File: config.mk
export PLATFORM = ihp-sg13g2
export DESIGN_NAME = user_event_arbiter
export DESIGN_NICKNAME = d
export VERILOG_FILES = /design/src/rtl/user_event_arbiter.sv
export SDC_FILE = /design/constraint.sdc
export NUM_CORES = 1
export LEC_CHECK = 0
export BUFFER_PORTS_ARGS = -buffer_cell sg13g2_buf_1
export CAP_MARGIN = 20
export CORE_UTILIZATION = 55
export DETAILED_ROUTE_END_ITERATION = 10
export PLACE_DENSITY_LB_ADDON = 0.2
export SLEW_MARGIN = 25
export SYNTH_ARGS = -nofsm -noshare
export SYNTH_HDL_FRONTEND = slang
export SYNTH_SLANG_ARGS = --single-unit
export TNS_END_PERCENT = 5
File: constraint.sdc
create_clock -name clk_i -period 1.4 [get_ports clk_i]
set_input_delay 0.28 -clock clk_i [delete_from_list [all_inputs] [get_ports clk_i]]
set_output_delay 0.28 -clock clk_i [all_outputs]
set_load 0.01 [all_outputs]
File: src/rtl/user_event_arbiter.sv
// user_event_arbiter: merges keyboard event strobes and push-button levels
// (with auto-repeat on left/right/down) into a small event FIFO. The game
// FSM reads that FIFO through the user_event / ready / rd_req handshake.
module user_event_arbiter #(
    parameter int FIFO_DEPTH     = 4,
    parameter int REPEAT_DELAY   = 25_000_000,
    parameter int REPEAT_PERIOD  = 5_000_000,
    parameter int DROP_CNT_WIDTH = 8
) (
    input  logic                              clk_i,
    input  logic                              rst_n_i,
    input  logic [2:0]                        kbd_event_i,
    input  logic                              kbd_event_valid_i,
    input  logic [4:0]                        btn_i,
    output logic [2:0]                        user_event_o,
    output logic                              user_event_ready_o,
    input  logic                              user_event_rd_req_i,
    output logic [DROP_CNT_WIDTH-1:0]         drop_cnt_o,
    output logic [$clog2(FIFO_DEPTH):0]       fifo_level_o
);
    // Event codes shared with the game FSM.
    localparam logic [2:0] EV_LEFT     = 3'd1;
    localparam logic [2:0] EV_RIGHT    = 3'd2;
    localparam logic [2:0] EV_DOWN     = 3'd3;
    localparam logic [2:0] EV_ROTATE   = 3'd4;
    localparam logic [2:0] EV_NEW_GAME = 3'd5;

    localparam int AW   = $clog2(FIFO_DEPTH);
    localparam int LW   = AW + 1;
    localparam int DW1  = DROP_CNT_WIDTH + 1;
    localparam int RMAX = (REPEAT_DELAY > REPEAT_PERIOD) ? REPEAT_DELAY : REPEAT_PERIOD;
    localparam int CW   = (RMAX > 1) ? $clog2(RMAX) : 1;

    typedef enum logic [1:0] {RPT_IDLE, RPT_DELAY, RPT_REPEAT} rpt_e;

    rpt_e              rpt_q  [3];
    logic [CW-1:0]     rcnt_q [3];
    logic [4:0]        btn_q;
    logic              armed_q;
    logic [4:0]        btn_pend_q, btn_pend_d;
    logic              kbd_pend_q, kbd_pend_d;
    logic [2:0]        kbd_code_q;
    logic              rr_q;                // 0: keyboard preferred, 1: buttons
    logic [2:0]        mem_q [FIFO_DEPTH];
    logic [AW-1:0]     wr_ptr_q, rd_ptr_q;
    logic [LW-1:0]     count_q;
    logic [DROP_CNT_WIDTH-1:0] drop_cnt_q, drop_cnt_d;

    logic [4:0] btn_rise, btn_set, btn_mask;
    logic [2:0] rpt_fire, btn_code, gnt_code;
    logic       gnt_kbd, gnt_btn, gnt_valid;
    logic       full, empty, pop, push, flush, fifo_drop, kbd_drop;
    logic [1:0] drop_inc;
    logic [DW1-1:0] drop_sum;

    // The first cycle after reset only loads history, so a button already
    // held through reset needs a fresh press before it generates events.
    assign btn_rise = armed_q ? (btn_i & ~btn_q) : 5'b0;

    // Repeat pulses for the three movement buttons.
    always_comb begin
        rpt_fire = '0;
        for (int k = 0; k < 3; k++) begin
            if (btn_i[k] && rpt_q[k] == RPT_DELAY && rcnt_q[k] == CW'(REPEAT_DELAY - 1))
                rpt_fire[k] = 1'b1;
            if (btn_i[k] && rpt_q[k] == RPT_REPEAT && rcnt_q[k] == CW'(REPEAT_PERIOD - 1))
                rpt_fire[k] = 1'b1;
        end
    end

    assign btn_set = btn_rise | {2'b00, rpt_fire};

    // Button offer: new game first, otherwise lowest pending index.
    always_comb begin
        btn_mask = '0;
        btn_code = '0;
        if (btn_pend_q[4]) begin
            btn_mask = 5'b10000;
            btn_code = EV_NEW_GAME;
        end else begin
            for (int i = 3; i >= 0; i--) begin
                if (btn_pend_q[i]) begin
                    btn_mask = 5'b00001 << i;
                    btn_code = 3'(i + 1);
                end
            end
        end
    end

    // Round-robin between the two requesters, one grant per cycle.
    always_comb begin
        gnt_kbd = 1'b0;
        gnt_btn = 1'b0;
        if (kbd_pend_q && (|btn_pend_q)) begin
            gnt_kbd = ~rr_q;
            gnt_btn = rr_q;
        end else begin
            gnt_kbd = kbd_pend_q;
            gnt_btn = |btn_pend_q;
        end
    end

    assign gnt_valid = gnt_kbd | gnt_btn;
    assign gnt_code  = gnt_kbd ? kbd_code_q : btn_code;

    assign empty     = (count_q == '0);
    assign full      = (count_q == LW'(FIFO_DEPTH));
    assign pop       = user_event_rd_req_i & ~empty;
    assign flush     = gnt_valid & (gnt_code == EV_NEW_GAME);
    assign push      = gnt_valid & ~flush & (~full | pop);
    assign fifo_drop = gnt_valid & ~flush & full & ~pop;
    assign kbd_drop  = kbd_event_valid_i & kbd_pend_q & ~gnt_kbd;

    // A new set in the grant cycle wins over the clear.
    assign kbd_pend_d = (kbd_pend_q & ~gnt_kbd) | kbd_event_valid_i;
    assign btn_pend_d = (btn_pend_q & ~(gnt_btn ? btn_mask : 5'b0)) | btn_set;

    assign drop_inc   = {1'b0, kbd_drop} + {1'b0, fifo_drop};
    assign drop_sum   = {1'b0, drop_cnt_q} + DW1'(drop_inc);
    assign drop_cnt_d = drop_sum[DW1-1] ? '1 : drop_sum[DROP_CNT_WIDTH-1:0];

    // Button history and per-bit auto-repeat state.
    always_ff @(posedge clk_i or negedge rst_n_i) begin
        if (!rst_n_i) begin
            btn_q   <= '0;
            armed_q <= 1'b0;
            for (int k = 0; k < 3; k++) begin
                rpt_q[k]  <= RPT_IDLE;
                rcnt_q[k] <= '0;
            end
        end else begin
            btn_q   <= btn_i;
            armed_q <= 1'b1;
            for (int k = 0; k < 3; k++) begin
                if (!btn_i[k]) begin
                    rpt_q[k]  <= RPT_IDLE;
                    rcnt_q[k] <= '0;
                end else begin
                    case (rpt_q[k])
                        RPT_IDLE: if (btn_rise[k]) begin
                            rpt_q[k]  <= RPT_DELAY;
                            rcnt_q[k] <= '0;
                        end
                        RPT_DELAY: if (rpt_fire[k]) begin
                            rpt_q[k]  <= RPT_REPEAT;
                            rcnt_q[k] <= '0;
                        end else begin
                            rcnt_q[k] <= rcnt_q[k] + 1'b1;
                        end
                        RPT_REPEAT: rcnt_q[k] <= rpt_fire[k] ? '0 : rcnt_q[k] + 1'b1;
                        default: rpt_q[k] <= RPT_IDLE;
                    endcase
                end
            end
        end
    end

    // Pending flags, keyboard code and round-robin pointer.
    always_ff @(posedge clk_i or negedge rst_n_i) begin
        if (!rst_n_i) begin
            kbd_pend_q <= 1'b0;
            kbd_code_q <= '0;
            btn_pend_q <= '0;
            rr_q       <= 1'b0;
            drop_cnt_q <= '0;
        end else begin
            kbd_pend_q <= kbd_pend_d;
            btn_pend_q <= btn_pend_d;
            drop_cnt_q <= drop_cnt_d;
            if (kbd_event_valid_i) kbd_code_q <= kbd_event_i;
            if (gnt_valid) rr_q <= gnt_kbd;
        end
    end

    // Event FIFO; a granted new-game event flushes and restarts it.
    always_ff @(posedge clk_i or negedge rst_n_i) begin
        if (!rst_n_i) begin
            wr_ptr_q <= '0;
            rd_ptr_q <= '0;
            count_q  <= '0;
            for (int i = 0; i < FIFO_DEPTH; i++) mem_q[i] <= '0;
        end else if (flush) begin
            mem_q[0] <= EV_NEW_GAME;
            rd_ptr_q <= '0;
            wr_ptr_q <= AW'(1);
            count_q  <= LW'(1);
        end else begin
            if (push) begin
                mem_q[wr_ptr_q] <= gnt_code;
                wr_ptr_q        <= wr_ptr_q + 1'b1;
            end
            if (pop) rd_ptr_q <= rd_ptr_q + 1'b1;
            count_q <= count_q + LW'(push) - LW'(pop);
        end
    end

    assign user_event_ready_o = ~empty;
    assign user_event_o       = empty ? 3'd0 : mem_q[rd_ptr_q];
    assign fifo_level_o       = count_q;
    assign drop_cnt_o         = drop_cnt_q;

endmodule

# Word level (Yosys, flattened, before mapping)
# Index checks and enable logic that the tools add are counted.
[totals] mem_bits_rw=0 in_bits=12 latchBits=0 reg_bits=124 out_inout_bits=15 rom_bits=0 wordCells=175 mem_count=0
[classes] magnitude_cmp=3 n_bitwise=26 n_mux=60 n_eq_ne=26 addsub=9 n_shift=0 reduce_logical=31 multipliers=0 div_mod_pow=0
[ops] operator="two-way mux 25 bit" count=9
[ops] operator="one-hot mux 25 bit (2 select lines)" count=3
[ops] operator="adder 25 x 1 -> 25 bit (second input constant)" count=3
[ops] operator="equality test 25 x 23 -> 1 bit (second input constant)" count=3
[ops] operator="equality test 25 bit (second input constant)" count=3
[ops] operator="two-way mux 3 bit" count=12
[ops] operator="two-way mux 5 bit" count=6
[ops] operator="two-way mux 2 bit" count=13
[ops] operator="inequality test 3 bit (second input constant)" count=6
[ops] operator="one-hot mux 2 bit (3 select lines)" count=3
[ops] operator="logical AND 1 bit" count=14
[ops] operator="bitwise mux 12 bit" count=1
[ops] operator="two-way mux 12 bit" count=1
[ops] operator="bitwise AND 5 bit" count=2
[ops] operator="inverter 5 bit" count=2
[ops] operator="adder 8 x 2 -> 9 bit" count=1
[ops] operator="bitwise AND 1 bit" count=9
[ops] operator="inequality test 3 x 2 -> 1 bit (second input constant)" count=3
[ops] operator="AND reduction 3 bit" count=3
[ops] operator="two-way mux 1 bit" count=8
[ops] operator="two-way mux 8 bit" count=1
[ops] operator="AND reduction 2 bit" count=4
[ops] operator="binary-select mux 3 bit (select 2 bit)" count=1
[ops] operator="demux 3 bit (select 2 bit)" count=1
[ops] operator="21 further kinds" count=43

# Logic depth before layout (Yosys ltp)
# Gate-level depths: netlist of run 1.
[logic_depth] depth_word=15 ltp_mapped=10 mapped_depth_nobuf=6

# Worst setup path after synthesis of run 1
# No wires, ideal clock.
[synth_path] kind="input port to flip-flop" startpoint="in btn_i[2]" endpoint="reg rcnt_q[6] (netlist bit)" cell_stages=9 path_slack_ps=49 path_buffers=3 t_required_ps=1283 setup_ps=117 t_arrival_ps=1234 cell_sequence="buf_1 -> nand2b_1 -> nor4_1 -> nand4_1 -> a21o_1 -> buf_1 -> nor2b_1 -> buf_2 -> and2_1"
[synth_via] elab_chain_len=7 word_cells_on_any_way=14 classes_between="eq/ne (2); mux (6); bitwise (1); reduce/logical (5)"
[synth_lines] item="start: declaration" line_no="14" source="input logic [4:0] btn_i,"
[synth_lines] item="logical AND 1 bit (2 in a row)" line_no="64" source="if (btn_i[k] && rpt_q[k] == RPT_DELAY && rcnt_q[k] == CW'(REPEAT_DELAY - 1))"
[synth_lines] item="two-way mux 1 bit" line_no="64"
[synth_lines] item="two-way mux 1 bit" line_no="66" source="if (btn_i[k] && rpt_q[k] == RPT_REPEAT && rcnt_q[k] == CW'(REPEAT_PERIOD - 1))"
[synth_lines] item="two-way mux 25 bit" line_no="144, 150"
[synth_lines] item="one-hot mux 25 bit (2 select lines)" line_no="139" source="case (rpt_q[k])"
[synth_lines] item="two-way mux 25 bit" line_no="135" source="if (!btn_i[k]) begin"
[synth_lines] item="end signal: indexed assignment" line_no="148" source="rcnt_q[k] <= rcnt_q[k] + 1'b1;"
[synth_lines] item="end signal: indexed assignment" line_no="150" source="RPT_REPEAT: rcnt_q[k] <= rpt_fire[k] ? '0 : rcnt_q[k] + 1'b1;"
[synth_lines] item="end: declaration" line_no="37" source="logic [CW-1:0] rcnt_q [3];"
# Several ways; a longest one is shown, not always the timed one.
# A chain may end at the register's enable or synchronous reset.

# Worst setup path in the final report of run 1
[layout_path] startpoint="reg btn_pend_q[0]" endpoint="reg drop_cnt_q[5], in the netlist drop_cnt_o[5]"
[layout_via] elab_chain_len=13 word_cells_on_any_way=19 classes_between="add/sub (2); eq/ne (1); mux (6); bitwise (8); reduce/logical (2)"
[layout_lines] item="start: declaration" line_no="40" source="logic [4:0] btn_pend_q, btn_pend_d;"
[layout_lines] item="start signal: assignment" line_no="168" source="btn_pend_q <= btn_pend_d;"
[layout_lines] item="OR reduction 5 bit" line_no="94, 99"
[layout_lines] item="logical AND 1 bit" line_no="94" source="if (kbd_pend_q && (|btn_pend_q)) begin"
[layout_lines] item="two-way mux 1 bit" line_no="94"
[layout_lines] item="two-way mux 3 bit" line_no="104" source="assign gnt_code = gnt_kbd ? kbd_code_q : btn_code;"
[layout_lines] item="equality test 3 bit" line_no="109" source="assign flush = gnt_valid & (gnt_code == EV_NEW_GAME);"
[layout_lines] item="bitwise AND 1 bit" line_no="109"
[layout_lines] item="inverter 1 bit (no source line)"
[layout_lines] item="bitwise AND 1 bit (3 in a row)" line_no="111" source="assign fifo_drop = gnt_valid & ~flush & full & ~pop;"
[layout_lines] item="adder 1 x 1 -> 2 bit (*)" line_no="118" source="assign drop_inc = {1'b0, kbd_drop} + {1'b0, fifo_drop};"
[layout_lines] item="adder 8 x 2 -> 9 bit (*)" line_no="119" source="assign drop_sum = {1'b0, drop_cnt_q} + DW1'(drop_inc);"
[layout_lines] item="two-way mux 8 bit (*)" line_no="120" source="assign drop_cnt_d = drop_sum[DW1-1] ? '1 : drop_sum[DROP_CNT_WIDTH-1:0];"
[layout_lines] item="net drop_cnt_d[5]" line_no="47" source="logic [DROP_CNT_WIDTH-1:0] drop_cnt_q, drop_cnt_d;"
[layout_lines] item="end signal: assignment" line_no="169" source="drop_cnt_q <= drop_cnt_d;"
[layout_lines] item="end: declaration" line_no="47"
# The timed path passes the listed nets; every way through them passes the cells marked *.

==> metrics.yaml, run 1 <==
outcome:
  status: "finished with violations"
  violations: "max-fanout violations"
floorplanning:
  die_x_um: 184
  core-area_sq_mm: 0.0219
  fp.dieArea_sq_mm: 0.0339
  rows: 39
  die_h_um: 184
  tapCellCount: 0
  io_pins: 27
  start_util: 0.558
worst_setup_path:
  rr_startpoint: "btn_pend_q[0]"
  crit_fanout: 6
  timing.rr.end: "drop_cnt_o[5]"
  critPathTopFamily: "simple AND/OR/NAND/NOR gates"
  cpMaxStageDelayCell: "dfrbpq_1"
  critPathKind: "register to register"
  path_cells: "nor4_2, nand4_1, nand3_1, a21oi_2, nor4_2, mux2_1"
  cp_data_arrival_time_ns: 1.60
  cp-start-kind: "register"
  path_buf_inv: 0
  path_common_cell: "nor4_2"
  worst-r2r-cell-count: 6
  critical_path.max_stage_delay_ns: 0.21
  reg2reg_slack_ns: 0.05
  required_ns: 1.65
  crit_path_end_kind: "register"
clock_network:
  clk_latency_ns: 0.37
  numCtsBuffers: 49
  cts-htree-levels: 5
  cts_tree: "built"
  cts_buffer_depth: 3
  cts.sinks: 124
  path_clk_slew_ns: 0.02
  cts_root_buffer: "buf_8"
logic_synthesis:
  synth_seq_cells: 124
  synth_cells: 738
  yosysSeqAreaShare: 0.497
  synth_top_area_frac: 0.497
  synth.avg_cell_area_sq_um: 16.5
  syn_nets: 750
  ys_types: 33
  synth_ff_type: "dfrbpq_1"
  synth.area.top_cells: "dfrbpq_1 (50%), xor2_1 (4.5%), mux2_1 (3.9%), nor2_1 (3.7%), and2_1 (3.3%)"
  yosys.area.top_type: "dfrbpq_1"
  ys.warnings.count: 1
  netlist_area_sq_mm: 0.0122
power:
  power_frac_seq: 0.472
  power_density_mw_per_mm2: 831
  p_int_uw: 9580
  clockPowerShare: 0.392
  p_total_uw: 12000
  p_comb_frac: 0.136
  power_leakage_uw: 0.558
  switching_share: 0.203
  ir_drop_v: 0.0113
  p_sw_uw: 2430
sta:
  period_share: 0.968
  period_needed_ns: 1.35
  skew_ns: 0.00584
  relSlewSlack: 0.876
  setup_ws_ns: 0.0454
  finalSetupViolCount: 0
  holdWs_ns: 0.0338
  timing.fmax_mhz: 738
  tightest_slew_ns: 0.311
  finalHoldViolCount: 0
  rsz0062_at_grt: "yes"
  slew_violations: 0
  drv_fanout: 1
finish:
  mostFrequentLayoutCell: "dfrbpq_1"
  diodes: 0
  drive_gt1_frac: 0.112
  syn2layout_area_growth_pct: 18.5
  layout_common_cells: "dfrbpq_1 (123), buf_1 (90), nor2_1 (63)"
  layout.nets: 879
  fin_util: 0.662
routing:
  wl_per_cell_um: 23.2
  viasPerCell: 6.23
  drc: 0
  finalWirelength_um: 20100
  metal3_length_um: 8530
  dr.first_iter.drc_count: 266
  ant_nets: 0
  dr_total_vias: 5415
  wl_metal2_um: 11300
  drtPass1Iterations: 4
  dr_wl_metal4_um: 285
placed_design:
  dp_slack_ns: -0.0218
  dp_hpwl_um: 14500
  portBuffers: 26
  routabilityCongestion: 0.454
grt:
  grt_pass1_vias: 5537
  grt_pass1_wl_um: 33500
  antenna_found_initial: 0
  grt_max_degree: 17
  overflow: 0
  grt_usage: 0.0830
min_path:
  hold_depth: 1
  hold_path.startpoint: "btn_i[3]"
  min_to: "btn_q[3]"
  hold_path.class: "input port to register"
flow_run:
  drv_cap: 0
## through the flow
step                      setup TNS (ns)  std cells  area (sq um)
after floorplan                        0        738         12200
after global placement                 0        810         12800
after detailed placement         -0.0379        810         12800
after CTS                              0        864         14300
after global routing             -0.0669        869         14500
final                                  0        869         14500
## repair_timing
action                     CTS  global route
hold endpoints to repair     1             0
hold buffers                 1             0
gates resized for setup      2            19
setup buffers                0             5
setup endpoints to repair    3            47
pin swaps                    0             9
## cell usage after synthesis, types with 5 or more instances
| cell type | number |
|---|---|
| a21o_1 | 14 |
| a21oi_1 | 28 |
| a22oi_1 | 9 |
| and2_1 | 45 |
| and3_1 | 7 |
| and4_1 | 8 |
| buf_1 | 28 |
| buf_2 | 11 |
| dfrbpq_1 | 124 |
| inv_1 | 37 |
| mux2_1 | 26 |
| nand2_1 | 51 |
| nand2b_1 | 26 |
| nand3_1 | 38 |
| nand3b_1 | 5 |
| nand4_1 | 26 |
| nor2_1 | 63 |
| nor2b_1 | 18 |
| nor3_1 | 32 |
| nor4_1 | 22 |
| o21ai_1 | 35 |
| or2_1 | 12 |
| xnor2_1 | 18 |
| xor2_1 | 38 |
## sequential cells by signal (all words and copies together) (netlist names)
signal / cells
wr_ptr_q: 2
btn_q: 5
armed_q: 1
rcnt_q: 75
rd_ptr_q: 2
fifo_level_o: 3
kbd_pend_q: 1
drop_cnt_o: 8
mem_q: 12
btn_pend_q: 5
rr_q: 1
kbd_code_q: 3
rpt_q: 6
## worst max-delay path by stage
stage                      start  depth (start not counted)         endpoint
5_1_grt            btn_pend_q[0]                          6    drop_cnt_o[5]
6_report           btn_pend_q[0]                          6    drop_cnt_o[5]
2_1_floorplan           btn_i[2]                          9        rcnt_q[6]
3_3_place_gp   kbd_event_valid_i                          7    drop_cnt_o[5]
4_1_cts          fifo_level_o[1]                          5  user_event_o[0]
3_5_place_dp   kbd_event_valid_i                          7    drop_cnt_o[5]
## logic make-up (layout without fill, tap and decap cells)
family,after synthesis,after routing,share of synthesized area
other,1,1,0.000594
AOI/OAI and AO/OA,88,88,0.0717
buffers and inverters,78,209,0.0437
DFF,124,124,0.497
xor gates and xnor gates,56,56,0.0666
muxes,29,29,0.0480
and+or+nand+nor,362,362,0.272
## power by group through the flow
stage	Sequential, uW	Clock (uW)	Combinational (uW)
6_report	5670	4710	1640
5_1_grt	5710	4960	1820
4_1_cts	5670	4760	1590
3_5_place_dp	5700	0	1560
3_3_place_gp	5670	0	1520
2_1_floorplan	5610	0	1180
## per-layer routing
layer / share of wire / global-route usage / up-vias
Metal1: - / - / 2903
Metal4: 0.014 / 0 / 0
Metal2: 0.56 / 0.213 / 2441
Metal5: 0 / 0 / -
Metal3: 0.42 / 0.128 / 71
## worst register-to-register path: cells and delay by family (launching register included)
family	cells	stage delay (ns)
AO/OA/AOI/OAI	1	0.16
flip-flops	1	0.21
multiplexers	1	0.20
AND/OR/NAND/NOR	4	0.66
## layout make-up
class | instances | area (sq um)
Multi-Input combinational cell | 535 | 5670
Clock buffer | 49 | 1500
Fill cell | 1060 | 7400
Sequential cell | 124 | 6080
Inverter | 37 | 201
Clock inverter | 4 | 21.8
Timing Repair Buffer | 119 | 989
Tie cell | 1 | 7.26
No activity file was read; power rests on OpenSTA's default activity.
==> run 2, diff against run 1 <==
--- a/config.mk
+++ b/config.mk
@@ -10,6 +10,7 @@
 export CORE_UTILIZATION = 55
 export DETAILED_ROUTE_END_ITERATION = 10
 export PLACE_DENSITY_LB_ADDON = 0.2
+export RECOVER_POWER = 25
 export SLEW_MARGIN = 25
 export SYNTH_ARGS = -nofsm -noshare
 export SYNTH_HDL_FRONTEND = slang
==> run 2 against run 1 <==
The run still ends with max-fanout violations unresolved; die area is the same; sequential cell count is the same; clock-buffer cell count stayed put; critical path depth did not move; first-iteration DRC count increased by 0.38%; sequential power barely moved; via count about the same; fmax up 0.25%; clock power barely moved; cell area fell by 0.48%; critical path type unchanged.
==> metrics.yaml, run 2 (synthesized netlist as in run 1, its figures left out) <==
grt:
  grt_max_degree: 17  # unchanged
  overflow: 0  # unchanged
  grt_pass1_wl_um: 33500  # unchanged
  antenna_found_initial: 0  # unchanged
  grt_usage: 0.0830  # unchanged
  grt_pass1_vias: 5537  # unchanged
finish:
  diodes: 0  # unchanged
  final_cells: 869  # unchanged
  syn2layout_area_growth_pct: 17.9
  regMostFlops: "rcnt_q"
  final_cell_area_sq_mm: 0.0144  # -0.48%
  layout_common_cells: "dfrbpq_1 (123), buf_1 (98), nor2_1 (63)"
  largest_register_ffs: 75  # unchanged
  drive_gt1_frac: 0.102  # -0.00921
  mostFrequentLayoutCell: "dfrbpq_1"
  layout.nets: 879  # unchanged
  fin_util: 0.659  # -0.00315
  fillers: 1068  # +0.75%
worst_setup_path:
  crit_path_end_kind: "register"
  worst-r2r-cell-count: 6  # unchanged
  crit_start: "btn_pend_q[0]"
  cpMaxStageDelayCell: "dfrbpq_1"
  timing.rr.end: "drop_cnt_o[5]"
  required_ns: 1.65  # about the same
  path_common_cell: "nor4_2"
  cp_data_arrival_time_ns: 1.60  # about the same
  path_cells: "nor4_2, nand4_1, nand3_1, a21oi_2, nor4_2, mux2_1"
  rr_startpoint: "btn_pend_q[0]"
  critical_path.max_stage_delay_ns: 0.21  # about the same
  critPathKind: "register to register"
  cp-endpoint: "drop_cnt_o[5]"
  cp-start-kind: "register"
  crit_fanout: 6  # unchanged
  reg2reg_slack_ns: 0.05  # about the same
power:
  power_frac_seq: 0.472  # about the same
  switching_share: 0.203  # about the same
  power_density_mw_per_mm2: 834  # +0.38%
  power_leakage_uw: 0.559  # +0.21%
  p_sw_uw: 2430  # about the same
  ir_drop_v: 0.0113  # about the same
  clockPowerShare: 0.393  # about the same
  p_comb_frac: 0.135  # about the same
  p_int_uw: 9570  # -0.11%
placed_design:
  routabilityCongestion: 0.454  # unchanged
  dp_hpwl_um: 14500  # unchanged
  dpl.cell_count: 810  # unchanged
  postPlaceCellArea_sq_mm: 0.0128  # unchanged
  portBuffers: 26  # unchanged
routing:
  finalWirelength_um: 20100  # about the same
  ant_nets: 0  # unchanged
  viasPerCell: 6.23  # about the same
  drc: 0  # unchanged
  wl_per_cell_um: 23.2  # about the same
  dr_total_vias: 5411  # -0.074%
  drtPass1Iterations: 4  # unchanged
  dr.first_iter.drc_count: 267  # +0.38%
min_path:
  hold_path.class: "input port to register"
clock_network:
  numCtsBuffers: 49  # unchanged
  clk_latency_ns: 0.37  # about the same
  cts-htree-levels: 5  # unchanged
  cts_tree: "built"
  cts_buffer_depth: 3  # unchanged
  cts.sinks: 124  # unchanged
  cts_root_buffer: "buf_8"
  path_clk_slew_ns: 0.02  # about the same
sta:
  timing.fmax_mhz: 740  # +0.25%
  period_share: 0.965  # -0.00245
  skew_ns: 0.00596  # +0.000127 ns
  period_needed_ns: 1.35  # -0.00342 ns
  tightest_slew_ns: 0.294  # -0.0172 ns
  relSlewSlack: 0.883  # +0.00686
  slew_violations: 0  # unchanged
  drv_fanout: 1  # unchanged
  finalHoldViolCount: 0  # unchanged
  rsz0062_at_grt: "yes"
  finalSetupViolCount: 0  # unchanged
outcome:
  violations: "max-fanout violations"
  status: "finished with violations"
floorplanning:
  die_h_um: 184  # unchanged
  fp.dieArea_sq_mm: 0.0339  # unchanged
  die_x_um: 184  # unchanged
  core-area_sq_mm: 0.0219  # unchanged
  rows: 39  # unchanged
  start_util: 0.558  # unchanged
  io_pins: 27  # unchanged
  tapCellCount: 0  # unchanged
flow_run:
  drv_cap: 0  # unchanged
[run 2: per-stage QoR]
| step | setup slack [ns] | hold slack (ns) | TNS [ns] | power (uW) |
|---|---|---|---|---|
| 6_report | 0.0488 | 0.0337 | 0 | 12000 |
| 5_1_grt | -0.0255 | 0.0194 | -0.0669 | 12500 |
| 4_1_cts | 0.0127 | 0.0237 | 0 | 12000 |
| 3_5_place_dp | -0.0218 | 0.251 | -0.0379 | 7260 |
| 3_3_place_gp | 0.0460 | 0.246 | 0 | 7190 |
| 2_1_floorplan | 0.0494 | 0.245 | 0 | 6790 |
[run 2: timing repair]
action,4_1_cts,5_1_grt
setup buffers,0,5
hold buffers,1,0
pin swaps,0,9
gates resized for setup,2,19
hold endpoints to repair,1,0
endpoints found under the setup margin,3,47
[run 2: per-layer routing]
layer | share of wire | vias to the layer above | routed length (um) | GRT usage
Metal5 | 0 | - | 0 | 0
Metal4 | 0.016 | 0 | 322 | 0
Metal3 | 0.43 | 72 | 8560 | 0.128
Metal2 | 0.56 | 2439 | 11200 | 0.213
Metal1 | - | 2900 | - | -
[run 2: worst min-delay path by stage]
stage | cells after the start | to | startpoint | slack, ns
2_1_floorplan | 1 | btn_pend_q[3] | btn_q[3] | 0.24
3_3_place_gp | 1 | btn_pend_q[3] | btn_q[3] | 0.25
3_5_place_dp | 1 | btn_pend_q[3] | btn_q[3] | 0.25
4_1_cts | 1 | btn_q[3] | btn_i[3] | 0.02
5_1_grt | 1 | btn_q[3] | btn_i[3] | 0.02
6_report | 1 | btn_q[3] | btn_i[3] | 0.03
[run 2: critical path: cells and delay by family (launching register included)]
family | cells | cell delay, ns
AOI/OAI and AO/OA | 1 | 0.16
DFF | 1 | 0.21
muxes | 1 | 0.20
and+or+nand+nor | 4 | 0.65
[run 2: layout make-up]
cell class | instances | area (sq um) | area share
Multi-Input combinational cell | 535 | 5670 | 0.394
Inverter | 37 | 201 | 0.0140
Tie cell | 1 | 7.26 | 0.000504
Clock inverter | 4 | 21.8 | 0.00151
Timing Repair Buffer | 119 | 920 | 0.0639
Clock buffer | 49 | 1500 | 0.104
Sequential cell | 124 | 6080 | 0.422
[run 2: power groups by stage]
stage	Clock (uW)	Sequential, uW	Combinational [uW]
CTS	4760	5670	1590
detailed placement	0	5700	1560
global route	4960	5710	1810
global placement	0	5670	1520
floorplan	0	5610	1180
finish	4710	5670	1630
==> run 3, diff against run 2 <==
--- a/config.mk
+++ b/config.mk
@@ -7,10 +7,10 @@
 export LEC_CHECK = 0
 export BUFFER_PORTS_ARGS = -buffer_cell sg13g2_buf_1
 export CAP_MARGIN = 20
-export CORE_UTILIZATION = 55
+export CORE_UTILIZATION = 60
 export DETAILED_ROUTE_END_ITERATION = 10
 export PLACE_DENSITY_LB_ADDON = 0.2
-export RECOVER_POWER = 25
+export RECOVER_POWER = 50
 export SLEW_MARGIN = 25
 export SYNTH_ARGS = -nofsm -noshare
 export SYNTH_HDL_FRONTEND = slang
==> constraint.sdc (replaced) <==
create_clock -name clk_i -period 1.67 [get_ports clk_i]
set_input_delay 0.334 -clock clk_i [delete_from_list [all_inputs] [get_ports clk_i]]
set_output_delay 0.334 -clock clk_i [all_outputs]
set_load 0.01 [all_outputs]
==> run 3 against run 2 <==
The run still ends with max-fanout violations unresolved; highest routed layer unchanged; fmax fell by 12%; cell area fell by 3.1%; via count rose by 0.15%; global-route usage grew 0.50 points; critical endpoint is now drop_cnt_o[4]; total power decreased by 17%.
==> metrics.yaml, run 3 (synthesized netlist as in run 1, its figures left out) <==
floorplanning:
  core-area_sq_mm: 0.0199  # -9.1%
  fp.dieArea_sq_mm: 0.0316  # -6.8%
  tapCellCount: 0  # unchanged
  die_x_um: 178  # -3.4%
  start_util: 0.614  # +0.0560
  io_pins: 27  # unchanged
  die_h_um: 178  # -3.4%
  rows: 37  # -5.1%
clock_network:
  cts.sinks: 124  # unchanged
  path_clk_slew_ns: 0.02  # about the same
  cts_tree: "built"
  cts_root_buffer: "buf_8"
  clk_latency_ns: 0.36  # about the same
  hold_buffers: 0  # -1
  numCtsBuffers: 49  # unchanged
  cts_buffer_depth: 3  # unchanged
  cts-htree-levels: 5  # unchanged
outcome:
  status: "finished with violations"
  violations: "max-fanout violations"
worst_setup_path:
  reg2reg_slack_ns: 0.13  # +0.09 ns
  cp-start-kind: "register"
  timing.rr.end: "drop_cnt_o[4]"
  crit_path_end_kind: "register"
  rr_startpoint: "btn_pend_q[4]"
  critPathKind: "register to register"
  cp_data_arrival_time_ns: 1.78  # +0.18 ns
  worst-r2r-cell-count: 6  # unchanged
  crit_fanout: 7  # +1
  required_ns: 1.91  # +0.26 ns
min_path:
  hold_path.class: "input port to register"
  hold_depth: 1  # unchanged
  hold_path.startpoint: "btn_i[4]"
  min_to: "btn_q[4]"
placed_design:
  dp_slack_ns: 0.127  # +0.149 ns
  routabilityCongestion: 0.452  # -0.51%
  dp_hpwl_um: 14500  # -0.41%
  portBuffers: 26  # unchanged
flow_run:
  drv_cap: 0  # unchanged
sta:
  period_share: 0.920  # -0.0456
  tightest_slew_ns: 0.368  # +0.0744 ns
  finalSetupViolCount: 0  # unchanged
  finalSetupTns_ns: 0  # unchanged
  relSlewSlack: 0.853  # -0.0297
  finalHoldViolCount: 0  # unchanged
  slew_violations: 0  # unchanged
  setup_ws_ns: 0.134  # +0.0855 ns
  period_needed_ns: 1.54  # +0.184 ns
  rsz0062_at_grt: "no"
  skew_ns: 0.00562  # -0.000343 ns
  drv_fanout: 1  # unchanged
  timing.fmax_mhz: 651  # -12%
finish:
  largest_register_ffs: 75  # unchanged
  drive_gt1_frac: 0.0704  # -0.0320
  layout.nets: 834  # -5.1%
  diodes: 0  # unchanged
  layout_common_cells: "dfrbpq_1 (124), buf_1 (71), nor2_1 (63)"
  mostFrequentLayoutCell: "dfrbpq_1"
  syn2layout_area_growth_pct: 14.3
  regMostFlops: "rcnt_q"
grt:
  overflow: 0  # unchanged
  grt_pass1_vias: 5550  # +0.23%
  grt_max_degree: 17  # unchanged
  antenna_found_initial: 0  # unchanged
  grt_pass1_wl_um: 33300  # -0.45%
  grt_usage: 0.0880  # +0.00504
power:
  p_total_uw: 9990  # -17%
  power_density_mw_per_mm2: 716  # -14%
  ir_drop_v: 0.0114  # +0.97%
  power_leakage_uw: 0.465  # -17%
routing:
  wl_per_cell_um: 24.0  # +3.5%
  ant_nets: 0  # unchanged
  drtPass1Iterations: 4  # unchanged
  dr.first_iter.drc_count: 280  # +4.9%
  dr_total_vias: 5419  # +0.15%
  drc: 0  # unchanged
  finalWirelength_um: 19800  # -1.8%
  viasPerCell: 6.58  # +5.6%
==> run 3: worst max-delay path by stage <==
stage / from / end / slack (ns) / depth (start not counted)
floorplan: btn_i[2] / rcnt_q[6] / 0.27 / 9
global placement: btn_pend_q[4] / fifo_level_o[2] / 0.21 / 6
detailed placement: btn_i[1] / rcnt_q[44] / 0.13 / 7
CTS: btn_pend_q[4] / fifo_level_o[2] / 0.15 / 6
global route: btn_pend_q[4] / drop_cnt_o[4] / 0.008 / 6
finish: btn_pend_q[4] / drop_cnt_o[4] / 0.13 / 6
==> run 3: routing by layer <==
| metal | vias to the layer above | track usage | wire length [um] |
|---|---|---|---|
| Metal2 | 2500 | 0.220 | 10500 |
| Metal5 | - | 0 | 0 |
| Metal3 | 124 | 0.140 | 8700 |
| Metal1 | 2795 | - | - |
| Metal4 | 0 | 0.000718 | 531 |
==> run 3: power breakdown <==
group	switching [uW]	internal [uW]	total (uW)
combinational	659	614	1270
clock	1110	2840	3950
sequential	242	4520	4760
==> run 3: metrics by stage <==
| step | hold slack, ns | cell area (sq um) | std cells | util |
|---|---|---|---|---|
| finish | 0.0823 | 14000 | 824 | 0.702 |
| detailed placement | 0.253 | 12400 | 769 | 0.625 |
| global route | 0.0685 | 14000 | 824 | 0.702 |
| CTS | 0.0687 | 14000 | 822 | 0.702 |
| global placement | 0.248 | 12400 | 768 | 0.625 |
| floorplan | 0.245 | 12200 | 738 | - |
==> run 3: final cells by class <==
cell class | instances | area (sq um)
Sequential cell | 124 | 6070
Clock inverter | 4 | 21.8
Fill cell | 879 | 5920
Tie cell | 1 | 7.26
Clock buffer | 49 | 1500
Multi-Input combinational cell | 535 | 5600
Timing Repair Buffer | 74 | 548
Inverter | 37 | 201
==> run 3: what timing repair did <==
| item | CTS | global route |
|---|---|---|
| endpoints found under the setup margin | 0 | 6 |
| setup buffers | 0 | 2 |
| resized for setup | 0 | 0 |
==> run 3: critical path, stage by stage (launching register included) <==
cell and delay, ns:
dfrbpq_1 0.24, nor4_2 0.27, nand4_1 0.20, nand3_1 0.15
a21oi_1 0.19, nor4_1 0.18, mux2_1 0.20
